[src/rtl/mbinit_pkg.sv]
`default_nettype none
// ============================================================================
//  Package     : mbinit_pkg
//  Description : Shared codes for the MBINIT lane-reversal step: sideband
//                message codes, FSM state encoding and LFSR mode codes.
//  Revision    : 1.0 - initial release
// ============================================================================
package mbinit_pkg;

   // Sideband message codes; every response is its request code plus one
   localparam logic [3:0] c_msg_none             = 4'd0;
   localparam logic [3:0] c_msg_init_req         = 4'd1;
   localparam logic [3:0] c_msg_init_resp        = 4'd2;
   localparam logic [3:0] c_msg_clear_error_req  = 4'd3;
   localparam logic [3:0] c_msg_clear_error_resp = 4'd4;
   localparam logic [3:0] c_msg_result_req       = 4'd5;
   localparam logic [3:0] c_msg_result_resp      = 4'd6;
   localparam logic [3:0] c_msg_done_req         = 4'd7;
   localparam logic [3:0] c_msg_done_resp        = 4'd8;

   // LFSR pattern generator modes
   localparam logic [1:0] c_pat_off     = 2'b00;
   localparam logic [1:0] c_pat_lane_id = 2'b11;

   typedef enum logic [3:0] {
      ST_IDLE      = 4'd0,
      ST_WAIT_BUSY = 4'd1,
      ST_SEND      = 4'd2,
      ST_WAIT_RESP = 4'd3,
      ST_PATTERN   = 4'd4,
      ST_EVAL      = 4'd5,
      ST_APPLY     = 4'd6,
      ST_DONE      = 4'd7,
      ST_ERROR     = 4'd8
   } state_t;

   // Response code that completes a given request
   function automatic logic [3:0] resp_code(input logic [3:0] req);
      return req + 4'd1;
   endfunction

endpackage
`default_nettype wire

[src/rtl/lane_popcount.sv]
`default_nettype none
// ============================================================================
//  Module      : lane_popcount
//  Description : Combinational count of set bits in the per-lane pass map.
//  Revision    : 1.0 - initial release
// ============================================================================
module lane_popcount #(
   parameter int NUM_LANES = 16
) (
   input  logic [NUM_LANES-1:0]         i_lanes,
   output logic [$clog2(NUM_LANES+1)-1:0] o_count
);

   localparam int CW = $clog2(NUM_LANES + 1);

   // Sum of passing lanes
   always_comb begin
      o_count = '0;
      for (int k = 0; k < NUM_LANES; k++) begin
         o_count = o_count + CW'(i_lanes[k]);
      end
   end

endmodule
`default_nettype wire

[src/rtl/mbinit_lane_reversal_fsm.sv]
`default_nettype none
// ============================================================================
//  Module      : mbinit_lane_reversal_fsm
//  Description : MBINIT lane-reversal step. Runs the sideband handshake
//                init -> clear_error -> pattern -> result -> done, evaluates
//                the lane pass count and retries with lanes reversed when too
//                few lanes pass.
//  Revision    : 1.0 - initial release
// ============================================================================
module mbinit_lane_reversal_fsm
   import mbinit_pkg::*;
#(
   parameter int NUM_LANES        = 16,
   parameter int PASS_THRESH      = NUM_LANES / 2 + 1,
   parameter int MAX_REV_ATTEMPTS = 1,
   parameter int RESP_TIMEOUT     = 8000
) (
   input  logic                 CLK,
   input  logic                 rst_n,
   input  logic                 i_start,
   input  logic                 i_sb_busy,
   input  logic                 i_sb_busy_fall,
   input  logic [3:0]           i_rx_msg,
   input  logic                 i_rx_msg_valid,
   input  logic [NUM_LANES-1:0] i_result,
   input  logic                 i_pattern_done,
   input  logic                 i_reversal_done,
   output logic [3:0]           o_tx_msg,
   output logic                 o_tx_valid,
   output logic [1:0]           o_pattern_en,
   output logic                 o_apply_reversal,
   output logic                 o_reversed,
   output logic                 o_done,
   output logic                 o_train_error,
   output logic [1:0]           o_attempts
);

   localparam int CW = $clog2(NUM_LANES + 1);
   localparam int TW = $clog2(RESP_TIMEOUT + 1);

   localparam logic [CW-1:0] c_pass_thresh = CW'(PASS_THRESH);
   localparam logic [1:0]    c_max_rev     = 2'(MAX_REV_ATTEMPTS);
   localparam logic [TW-1:0] c_tmo_last    = TW'(RESP_TIMEOUT - 1);

   state_t        state_q,      state_d;
   logic [3:0]    pend_q,       pend_d;
   logic [CW-1:0] count_q,      count_d;
   logic [TW-1:0] tmo_q,        tmo_d;
   logic [1:0]    attempts_q,   attempts_d;
   logic          reversed_q,   reversed_d;
   logic          tx_valid_q,   tx_valid_d;
   logic [3:0]    tx_msg_q,     tx_msg_d;
   logic [1:0]    pattern_en_q, pattern_en_d;
   logic          apply_q,      apply_d;
   logic          done_q,       done_d;
   logic          train_err_q,  train_err_d;

   logic [CW-1:0] w_popcount;
   logic          w_resp_hit;

   lane_popcount #(
      .NUM_LANES (NUM_LANES)
   ) u_popcount (
      .i_lanes (i_result),
      .o_count (w_popcount)
   );

   // Only the response that answers the outstanding request is accepted
   assign w_resp_hit = i_rx_msg_valid && (i_rx_msg == resp_code(pend_q));

   // Next-state logic and bookkeeping counters
   always_comb begin
      state_d    = state_q;
      pend_d     = pend_q;
      count_d    = count_q;
      tmo_d      = tmo_q;
      attempts_d = attempts_q;
      reversed_d = reversed_q;

      if (!i_start) begin
         state_d    = ST_IDLE;
         pend_d     = c_msg_none;
         count_d    = '0;
         tmo_d      = '0;
         attempts_d = '0;
         reversed_d = 1'b0;
      end else begin
         case (state_q)
            ST_IDLE: begin
               state_d = ST_WAIT_BUSY;
               pend_d  = c_msg_init_req;
            end
            ST_WAIT_BUSY: begin
               if (!i_sb_busy) state_d = ST_SEND;
            end
            ST_SEND: begin
               if (i_sb_busy_fall) begin
                  state_d = ST_WAIT_RESP;
                  tmo_d   = '0;
               end
            end
            ST_WAIT_RESP: begin
               // A response arriving on the timeout cycle still wins
               if (w_resp_hit) begin
                  case (pend_q)
                     c_msg_init_req: begin
                        state_d = ST_WAIT_BUSY;
                        pend_d  = c_msg_clear_error_req;
                     end
                     c_msg_clear_error_req: state_d = ST_PATTERN;
                     c_msg_result_req: begin
                        state_d = ST_EVAL;
                        count_d = w_popcount;
                     end
                     c_msg_done_req: state_d = ST_DONE;
                     default:        state_d = ST_ERROR;
                  endcase
               end else if (tmo_q >= c_tmo_last) begin
                  state_d = ST_ERROR;
               end else begin
                  tmo_d = tmo_q + 1'b1;
               end
            end
            ST_PATTERN: begin
               if (i_pattern_done) begin
                  state_d = ST_WAIT_BUSY;
                  pend_d  = c_msg_result_req;
               end
            end
            ST_EVAL: begin
               if (count_q >= c_pass_thresh) begin
                  state_d = ST_WAIT_BUSY;
                  pend_d  = c_msg_done_req;
               end else if (attempts_q < c_max_rev) begin
                  // Reversal bookkeeping happens on APPLY entry
                  state_d    = ST_APPLY;
                  attempts_d = attempts_q + 2'd1;
                  reversed_d = ~reversed_q;
               end else begin
                  state_d = ST_ERROR;
               end
            end
            ST_APPLY: begin
               if (i_reversal_done) begin
                  state_d = ST_WAIT_BUSY;
                  pend_d  = c_msg_clear_error_req;
               end
            end
            ST_DONE:  state_d = ST_DONE;
            ST_ERROR: state_d = ST_ERROR;
            default:  state_d = ST_IDLE;
         endcase
      end
   end

   // Output decode from the next state so every output is a flop
   always_comb begin
      tx_valid_d   = (state_d == ST_SEND);
      tx_msg_d     = tx_valid_d ? pend_d : c_msg_none;
      pattern_en_d = (state_d == ST_PATTERN) ? c_pat_lane_id : c_pat_off;
      apply_d      = (state_d == ST_APPLY) && (state_q != ST_APPLY);
      done_d       = (state_d == ST_DONE);
      train_err_d  = (state_d == ST_ERROR) && (state_q != ST_ERROR);
   end

   // State, counters and registered outputs
   always_ff @(posedge CLK or negedge rst_n) begin
      if (!rst_n) begin
         state_q      <= ST_IDLE;
         pend_q       <= c_msg_none;
         count_q      <= '0;
         tmo_q        <= '0;
         attempts_q   <= '0;
         reversed_q   <= 1'b0;
         tx_valid_q   <= 1'b0;
         tx_msg_q     <= c_msg_none;
         pattern_en_q <= c_pat_off;
         apply_q      <= 1'b0;
         done_q       <= 1'b0;
         train_err_q  <= 1'b0;
      end else begin
         state_q      <= state_d;
         pend_q       <= pend_d;
         count_q      <= count_d;
         tmo_q        <= tmo_d;
         attempts_q   <= attempts_d;
         reversed_q   <= reversed_d;
         tx_valid_q   <= tx_valid_d;
         tx_msg_q     <= tx_msg_d;
         pattern_en_q <= pattern_en_d;
         apply_q      <= apply_d;
         done_q       <= done_d;
         train_err_q  <= train_err_d;
      end
   end

   assign o_tx_msg         = tx_msg_q;
   assign o_tx_valid       = tx_valid_q;
   assign o_pattern_en     = pattern_en_q;
   assign o_apply_reversal = apply_q;
   assign o_reversed       = reversed_q;
   assign o_done           = done_q;
   assign o_train_error    = train_err_q;
   assign o_attempts       = attempts_q;

endmodule
`default_nettype wire

[config.mk]
export PLATFORM = ihp-sg13g2
export DESIGN_NAME = mbinit_lane_reversal_fsm
export DESIGN_NICKNAME = d
export VERILOG_FILES = /design/src/rtl/mbinit_pkg.sv /design/src/rtl/lane_popcount.sv /design/src/rtl/mbinit_lane_reversal_fsm.sv
export SDC_FILE = /design/constraint.sdc
export NUM_CORES = 1
export LEC_CHECK = 0
export BUFFER_PORTS_ARGS = -buffer_cell sg13g2_buf_4
export CORE_ASPECT_RATIO = 2
export CORE_MARGIN = 20
export CORE_UTILIZATION = 60
export CTS_BUF_LIST = sg13g2_buf_4
export CTS_CLUSTER_SIZE = 6
export DETAILED_ROUTE_END_ITERATION = 7
export PLACE_DENSITY = 0.81
export SYNTH_ARGS = -nofsm -noshare
export SYNTH_HDL_FRONTEND = slang
export SYNTH_SLANG_ARGS = --single-unit
[constraint.sdc]
create_clock -name CLK -period 2.6 [get_ports CLK]
set_clock_uncertainty 0.05 [all_clocks]
set_input_delay 0.26 -clock CLK [delete_from_list [all_inputs] [get_ports CLK]]
set_output_delay 0.26 -clock CLK [all_outputs]
set_load 0.005 [all_outputs]
; Word-level counts from Yosys, hierarchy flattened
; Index checks and enable logic that the tools add are counted.
[op_classes]
addsub = 18
magnitude_cmp = 3
eq_ne = 30
n_mux = 37
n_bitwise = 1
reduce_logical = 7
[op_table]
columns = operator, n
row1 = adder 5 x 1 -> 5 bit, 14
row2 = 2-to-1 mux 4 bit, 16
row3 = 2-to-1 mux 13 bit, 4
row4 = "== test 4 x 3 -> 1 bit, second input constant", 9
row5 = case mux 4 bit (9 select lines), 1
row6 = case mux 13 bit (2 select lines), 1
row7 = 2-to-1 mux 5 bit, 4
row8 = case mux 4 bit (5 select lines), 1
row9 = "== test 4 x 2 -> 1 bit, second input constant", 4
row10 = case mux 4 bit (4 select lines), 1
row11 = "adder 13 x 1 -> 13 bit, second input constant", 1
row12 = ">= comparator 13 bit, second input constant", 1
row13 = 2-to-1 mux 2 bit, 5
row14 = "inequality test 2 x 1 -> 1 bit, second input constant", 5
row15 = "inequality test 3 bit, second input constant", 3
row16 = "== test 4 x 1 -> 1 bit, second input constant", 2
row17 = "== test 4 bit, second input constant", 2
row18 = AND reduction 3 bit, 2
row19 = ">= comparator 5 x 4 -> 1 bit, second input constant", 1
row20 = "adder 4 x 1 -> 4 bit, second input constant", 1
row21 = == test 4 bit, 1
row22 = zero test 4 bit, 1
row23 = 2-to-1 mux 1 bit, 4
row24 = "inequality test 4 x 3 -> 1 bit, second input constant", 1
row25 = 9 further kinds, 11
[word_totals]
register_bits = 39
input_bits = 28
out_inout_bits = 13
wordCells = 108

; Logic depth before layout (Yosys ltp)
; Gate-level depths: netlist of run 1.
[logic_depth]
ltp_word = 19
mapped_depth = 13
ltp_nobuf = 11

; By module
; From an unflattened synthesis of run 1, not the netlist that was laid out.
[hier_totals]
cells_unflattened = 376
area_unflattened_um2 = 5112.6
[modules_own_cells]
columns = module, instances, cells_per_inst, area_per_inst_um2, seq_area_each_um2
row1 = mbinit_lane_reversal_fsm, 1, 262, 3944.2, 1861.6
row2 = lane_popcount, 1, 114, 1168.4, 0.0

; Worst setup path after synthesis of run 1
; OpenSTA, ideal clock, no wires.
[synth_path]
path_type = input to register
from = input i_result[2]
to = register count_q[3]
setup_time_ps = 120
arrival_time_ps = 1984
required_ps = 2430
slack_ps = 447
path_stages = 11
path_buffers = 0
path_cell_list = xnor2_1 > xnor2_1 > mux2_2 > a21o_1 > nor4_2 > xnor2_1 > xnor2_1 > a221oi_1 > nor3_2 > or2_2 > and4_1
[synth_via]
elab_chain_cells = 18
[synth_rtl]
columns = element, line
row1 = from (decl), mbinit_lane_reversal_fsm.sv:25  ; input logic [NUM_LANES-1:0] i_result,
row2 = adder 5 x 1 -> 5 bit (14 in a row), lane_popcount.sv:20  ; o_count = o_count + CW'(i_lanes[k]);
row3 = 2-to-1 mux 5 bit, mbinit_lane_reversal_fsm.sv:105  ; case (pend_q)
row4 = 2-to-1 mux 5 bit, mbinit_lane_reversal_fsm.sv:104  ; if (w_resp_hit) begin
row5 = 2-to-1 mux 5 bit, mbinit_lane_reversal_fsm.sv:88  ; case (state_q)
row6 = 2-to-1 mux 5 bit, mbinit_lane_reversal_fsm.sv:80  ; if (!i_start) begin
row7 = to (signal assigned), mbinit_lane_reversal_fsm.sv:184  ; count_q <= count_d;
row8 = to (decl), mbinit_lane_reversal_fsm.sv:47  ; logic [CW-1:0] count_q, count_d;
; No other way between the ends. The select of a mux whose other input is x is not followed.
; A chain may end at the register's enable or synchronous reset.

; Worst setup path after layout of run 1
; Ends and elaborated chain as after synthesis.

==> metrics.md, run 1 <==
| Metric | Value |
|---|---|
| Outcome | finished, final reports clean |
| PortBufs | 40 |
| Worst path depth | 13 |
| Max Cap Violations | 0 |
| Syn Inst Count | 359 |
| H-tree levels | 3 |
| Crit-path cells | buf_4, xnor2_1, xnor2_1, buf_1, nor2b_1, o21ai_1, nor4_2, xnor2_1, xnor2_1, a221oi_1, nor3_2, or2_2, and4_1 |
| Final-report hold violation count | 0 |
| Core Region | 7960 um2 |
| Commonest non-fill, non-tap cell in the layout | buf_4 |
| Layout Utilization | 71.6% |
| Tap cells | 0 |
| DR vias | 2,679 |
| Worst Path Arrival | 2.14 ns |
| Hpwl dp | 7.86 mm |
| Hold Path Cell Cnt | 2 |
| Warnings from Yosys | 1 |
| Multiplexer area fraction after synthesis | 1.49% |
| Max frequency | 481 MHz |
| Worst path max stage delay | 0.21 ns |
| Seq cells post-synth | 38 |
| Setup ws final | 0.521 ns |
| CTS clock-pin slew for the worst setup and hold paths | 0.04 ns |
| Compound-gate portion of the synthesized area | 16.8% |
| Die area | 17,600 um2 |
| Kind of cell adding the most delay to the critical path | simple AND/OR/NAND/NOR gates |
| Vias/cell | 6.46 |
| Final Max Slew Viols | 0 |
| Xor and xnor area share after synthesis | 7.00% |
| Synthesized area | 4980 um2 |
| HP Start | i_start |
| CTS hold repair buffers | 0 |
| Core Rows | 33 |
| I/O Pins | 41 |
| Initial antenna violation count | 0 |
| Grt total ovfl | 0 |
| CTS Buf Count | 9 |
| Sequential fraction of the synthesis area | 37.4% |
| FF-to-FF path depth | 12 |
| Setup CP Type | in -> reg |
| GP Congestion | 0.503 |
| Worst path slowest cell | xnor2_1 |
| P_leak | 170 nW |
| Wire length on Metal4 | 764 um |
| Simple-Gate Fraction of Synth Area | 33.1% |
| CTS tree | built |
| Root buffer cell | buf_4 |
| CP startpoint | i_result[2] |
| Overall die width | 104 um |
| Commonest cells after routing, fill and taps aside | 49 x buf_4, 47 x o21ai_1, 38 x dfrbpq_1 |
| Drt wl/cell | 23.1 um |
| Startpoint types | primary input |
| Max-fanout violation count | 0 |
| Worst slew pin tran | 0.299 ns |
| Min Tclk post-route | 2.08 ns |
| Setup Buffers After CTS | 0 |
| Final worst-path cycle share | 80.0% |
| RSZ-0062 raised after global routing | false |
| CP Max Fanout | 6 |
| Pin count of the biggest net entering global routing | 9 |
| Antenna Violating Nets Remaining | 0 |
| TNS Setup | 0 ns |
| Buffers and inverters on the worst path | 2 |
| Router iterations before antenna repair | 4 |
| Syn Nets | 387 |
| Area grow syn2layout | 14.6% |
| Mean Syn Cell Area | 13.9 um2 |
| VDD IR-drop max | 2.60 mV |
| Final net count | 443 |
| Cell mode on critical path | xnor2_1 |
| RR Startpoint | tmo_q[0]$_DFFE_PN0P_ |
| Place WS | 0.280 ns |
| Power Density | 245 nW/um2 |
| Initial core utilization | 62.5% |
| Share of layout cells above drive strength 1 | 13.7% |
| DR iter-0 viols | 241 |
| Total Wirelength | 9.57 mm |
| Vias in the first global route | 2,415 |
| GR Util All Layers | 7.87% |
| Final setup vio count | 0 |
| Clock Path Buffers | 2 |
| First-pass GRT wire length | 15.0 mm |
| Worst hold path type | in -> reg |
| Total clock sinks | 38 |
| Fin Hold WS | 0.154 ns |
| Slew headroom | 88.1% |
| CP required | 2.66 ns |
| Die H | 169 um |
| Wl on Metal2 | 5.87 mm |
| Clock Latency Late Sink | 0.23 ns |
| Library cells used by synthesis | 36 |
| # diodes | 0 |
| Crit end category | flip-flop |
| Metal3 WL | 2.93 mm |
| Post-cts repair resize count | 0 |
| Largest family of logic cells by synthesized area | simple AND/OR/NAND/NOR gates |
| Drt drc | 0 |
[layer usage]
metal	GRT usage [%]	vias to the layer above	share of wire [%]
Metal1	-	1397	-
Metal2	25.5	1160	61
Metal3	7.75	122	31
Metal4	0.692	0	8.0
Metal5	0	-	0
[kinds of logic (layout without fill, tap and decap cells)]
| logic type | Yosys count | after routing |
|---|---|---|
| buffers and inverters | 28 | 84 |
| AND/OR/NAND/NOR | 179 | 179 |
| XOR/XNOR | 24 | 24 |
| flip-flops | 38 | 38 |
| AO/OA/AOI/OAI | 86 | 86 |
| multiplexers | 4 | 4 |
[worst paths after layout]
path | end | slack (ns)
min | pend_q[1]$_DFF_PN0_ | 0.15
min in group asynchronous | tmo_q[2]$_DFFE_PN0P_ | 0.18
max | count_q[3]$_DFFE_PN0P_ | 0.52
max reg2reg | o_tx_msg[1]$_DFF_PN0_ | 0.58
max in group asynchronous | o_pattern_en[0]$_DFF_PN0_ | 1.66
min reg2reg | count_q[2]$_DFFE_PN0P_ | 0.25
[metrics by stage]
step,instance area [um2],std cells,total power (W)
after floorplan,4980,359,0.00106
after global placement,5560,404,0.00114
after detailed placement,5560,404,0.00115
after CTS,5700,415,0.00140
after global routing,5700,415,0.00146
final,5700,415,0.00140
[sequential cells by signal (all words and copies together), names as in the netlist]
| register | cells |
|---|---|
| o_pattern_en | 1 |
| o_apply_reversal | 1 |
| pend_q | 4 |
| o_reversed | 1 |
| o_done | 1 |
| o_tx_msg | 4 |
| state_q | 4 |
| o_attempts | 2 |
| tmo_q | 13 |
| count_q | 5 |
| o_train_error | 1 |
| o_tx_valid | 1 |
[synth_stat cells]
cell type	count	share of area (%)
and4_1	1	0.29
or2_1	4	0.73
inv_1	13	1.4
a22oi_1	6	1.3
o21ai_1	47	8.6
buf_2	1	0.18
nand2b_2	2	0.58
nand2b_1	6	1.1
buf_8	1	0.47
nor4_2	1	0.44
nand3_1	16	2.9
a21oi_1	24	4.4
xnor2_1	20	5.8
buf_4	2	0.58
mux2_2	1	0.40
and2_1	29	5.3
buf_1	11	1.6
or3_1	3	0.77
and3_1	9	2.3
or3_2	1	0.29
nor4_1	2	0.44
nand2_1	29	4.2
nor2_1	33	4.8
nand2_2	1	0.22
nor3_2	1	0.33
mux2_1	3	1.1
a21o_1	3	0.77
nand3b_1	7	1.8
a221oi_1	6	1.7
nor2b_1	13	2.4
or2_2	1	0.22
or4_1	1	0.29
nor3_1	12	2.2
xor2_1	4	1.2
dfrbpq_1	38	37
nand4_1	7	1.5
[power breakdown]
group	internal (W)	total, W	switching, W
Sequential	0.000800	0.000804	0.00000407
Clock	0.000129	0.000261	0.000132
Combinational	0.000153	0.000334	0.000181
Total	0.00108	0.00140	0.000317
[cell type report]
| cell class | count | area (um2) |
|---|---|---|
| Multi-Input combinational cell | 293 | 2900 |
| Clock inverter | 2 | 10.9 |
| Inverter | 13 | 70.8 |
| Clock buffer | 9 | 131 |
| Fill cell | 403 | 2260 |
| Timing Repair Buffer | 60 | 726 |
| Sequential cell | 38 | 1860 |
Note: power is estimated with default switching activity, not from simulation.
==> inputs of run 2 (changes only) <==
- CORE_UTILIZATION: 60 -> 54
- PLACE_DENSITY: 0.81 -> 0.76
- clock period: 2.6 -> 1.7 ns (I/O delays scaled with it)
==> metrics.md, run 2 (synthesis gave the netlist of run 1 again) <==
| Metric | Value |
|---|---|
| Clock Path Buffers | 2 |
| Hpwl dp | 8.59 mm |
| Slew headroom | 90.4% |
| Vias/cell | 6.22 |
| Final Max Slew Viols | 0 |
| Drt wl/cell | 22.7 um |
| Worst slew pin tran | 0.242 ns |
| PortBufs | 40 |
| RR Startpoint | pend_q[3]$_DFF_PN0_ |
| Min Tclk post-route | 1.86 ns |
| Final worst-path cycle share | 110% |
| Startpoint types | primary input |
| Final-report hold violation count | 0 |
| Vias in the first global route | 2,640 |
| CTS Buf Count | 9 |
| Setup CP Type | in -> reg |
| DR vias | 3,029 |
| Die area | 19,000 um2 |
| Core Region | 8950 um2 |
| Reg2Reg Setup Slack | -0.01 ns |
| HP Start | i_start |
| CP Max Fanout | 6 |
| GR Util All Layers | 7.92% |
| Regs by FF count | tmo_q x13, count_q x5 |
| Core Rows | 35 |
| Root buffer cell | buf_4 |
| Outcome | finished with violations |
| H-tree levels | 3 |
| Commonest cells after routing, fill and taps aside | 75 x buf_1, 47 x o21ai_1, 45 x buf_4 |
| Most flops, register | tmo_q |
| Worst R2R End | count_q[3]$_DFFE_PN0P_ |
| FF-to-FF path depth | 11 |
| Failing checks | setup timing |
| Die H | 176 um |
| RSZ-0062 raised after global routing | true |
| Antenna Violating Nets Remaining | 0 |
| Area grow syn2layout | 30.4% |
| Initial core utilization | 55.6% |
| First-pass GRT wire length | 16.6 mm |
| GP Congestion | 0.521 |
| Fin Hold WS | 0.0762 ns |
| Number of flip-flops in the largest register | 13 |
| Tap cells | 0 |
| CTS clock-pin slew for the worst setup and hold paths | 0.04 ns |
| Share of layout cells above drive strength 1 | 18.1% |
| Pin count of the biggest net entering global routing | 9 |
| Max Cap Violations | 0 |
| Place WS | -0.346 ns |
| Commonest non-fill, non-tap cell in the layout | buf_1 |
| Total clock sinks | 38 |
| Setup ws final | -0.164 ns |
| Worst hold path type | in -> reg |
| VDD IR-drop max | 4.12 mV |
| Hold Path Cell Cnt | 2 |
| Fill count | 432 |
| P_leak | 196 nW |
| Power Density | 352 nW/um2 |
| DR iter-0 viols | 218 |
| Grt total ovfl | 0 |
| Max-fanout violation count | 0 |
| I/O Pins | 41 |
| Drt drc | 0 |
| CTS tree | built |
| Max frequency | 536 MHz |
| # diodes | 0 |
| Crit end category | flip-flop |
| Overall die width | 108 um |
| Total Wirelength | 11.1 mm |
| Final net count | 515 |
| Worst Path Arrival | 1.93 ns |
| Initial antenna violation count | 0 |
| Sequential Area | 1860 um2 |
| CP required | 1.76 ns |
| Final setup vio count | 4 |
| Clock Latency Late Sink | 0.22 ns |
| Router iterations before antenna repair | 4 |
| Area of the multi-input gates | 2950 um2 |
| WHS Endpoint | pend_q[2]$_DFF_PN0_ |
run 2: cell count changes in the layout (fill, tap and decap cells not counted), moves of 4 or more:
| cell | previous run | this run |
|---|---|---|
| buf_8 | 0 | 7 |
| and2_1 | 29 | 24 |
| and2_2 | 0 | 5 |
| buf_1 | 20 | 75 |
| buf_4 | 49 | 45 |
| buf_2 | 0 | 11 |
run 2: how the worst max path moves through the flow:
stage	from	endpoint	slack [ns]
finish	i_result[2]	count_q[3]$_DFFE_PN0P_	-0.16
global route	i_result[2]	count_q[4]$_DFFE_PN0P_	-0.25
detailed placement	i_result[2]	count_q[4]$_DFFE_PN0P_	-0.35
CTS	i_result[4]	count_q[2]$_DFFE_PN0P_	-0.09
global placement	i_result[0]	count_q[3]$_DFFE_PN0P_	-0.30
floorplan	i_result[0]	count_q[3]$_DFFE_PN0P_	-0.30
run 2: per-layer routing:
layer   vias to the layer above  wire length [um]  global-route usage, %
Metal4                        0              1250                  0.496
Metal1                     1542                 -                      -
Metal2                     1279              6590                   24.4
Metal3                      208              3210                   8.47
Metal5                        -                 0                      0
run 2: report_power, final:
part | total, W | internal (W) | switching [W]
clock | 0.000390 | 0.000197 | 0.000192
sequential | 0.00123 | 0.00122 | 0.00000456
combinational | 0.000666 | 0.000338 | 0.000328
run 2: layout make-up:
| cell class | count | area share (%) |
|---|---|---|
| clock inverters | 2 | 0.168 |
| inverters | 13 | 1.09 |
| multi-input cells | 293 | 45.4 |
| repair buffers | 132 | 22.6 |
| clock buffers | 9 | 2.01 |
| flip-flops and latches | 38 | 28.7 |
run 2: what timing repair did:
item | in CTS | in global routing
hold buffers | 0 | 0
pin swaps | 20 | 22
hold endpoints to repair | 0 | 0
setup endpoints to repair | 10 | 25
setup buffers | 7 | 8
gates resized for setup | 10 | 21
run 2: critical path: stages:
cell,delay (ns)
buf_16,0.06
xnor2_1,0.10
xnor2_1,0.14
buf_1,0.11
mux2_2,0.18
a21o_1,0.12
nor4_2,0.13
xnor2_1,0.17
buf_1,0.10
nor2_1,0.03
or4_1,0.28
nand3b_1,0.13
mux2_1,0.13
and4_1,0.08
run 2: stage by stage:
stage                     area (um2)  util [%]  cells  setup TNS [ns]  power (W)
after floorplan                 4990         -    359          -0.872    0.00162
after global placement          6070      67.8    464           -1.33    0.00182
after detailed placement        6070      67.8    464           -1.67    0.00184
after CTS                       6330      70.6    481          -0.269    0.00225
after global routing            6490      72.5    487           -1.49    0.00238
final                           6490      72.5    487          -0.540    0.00228
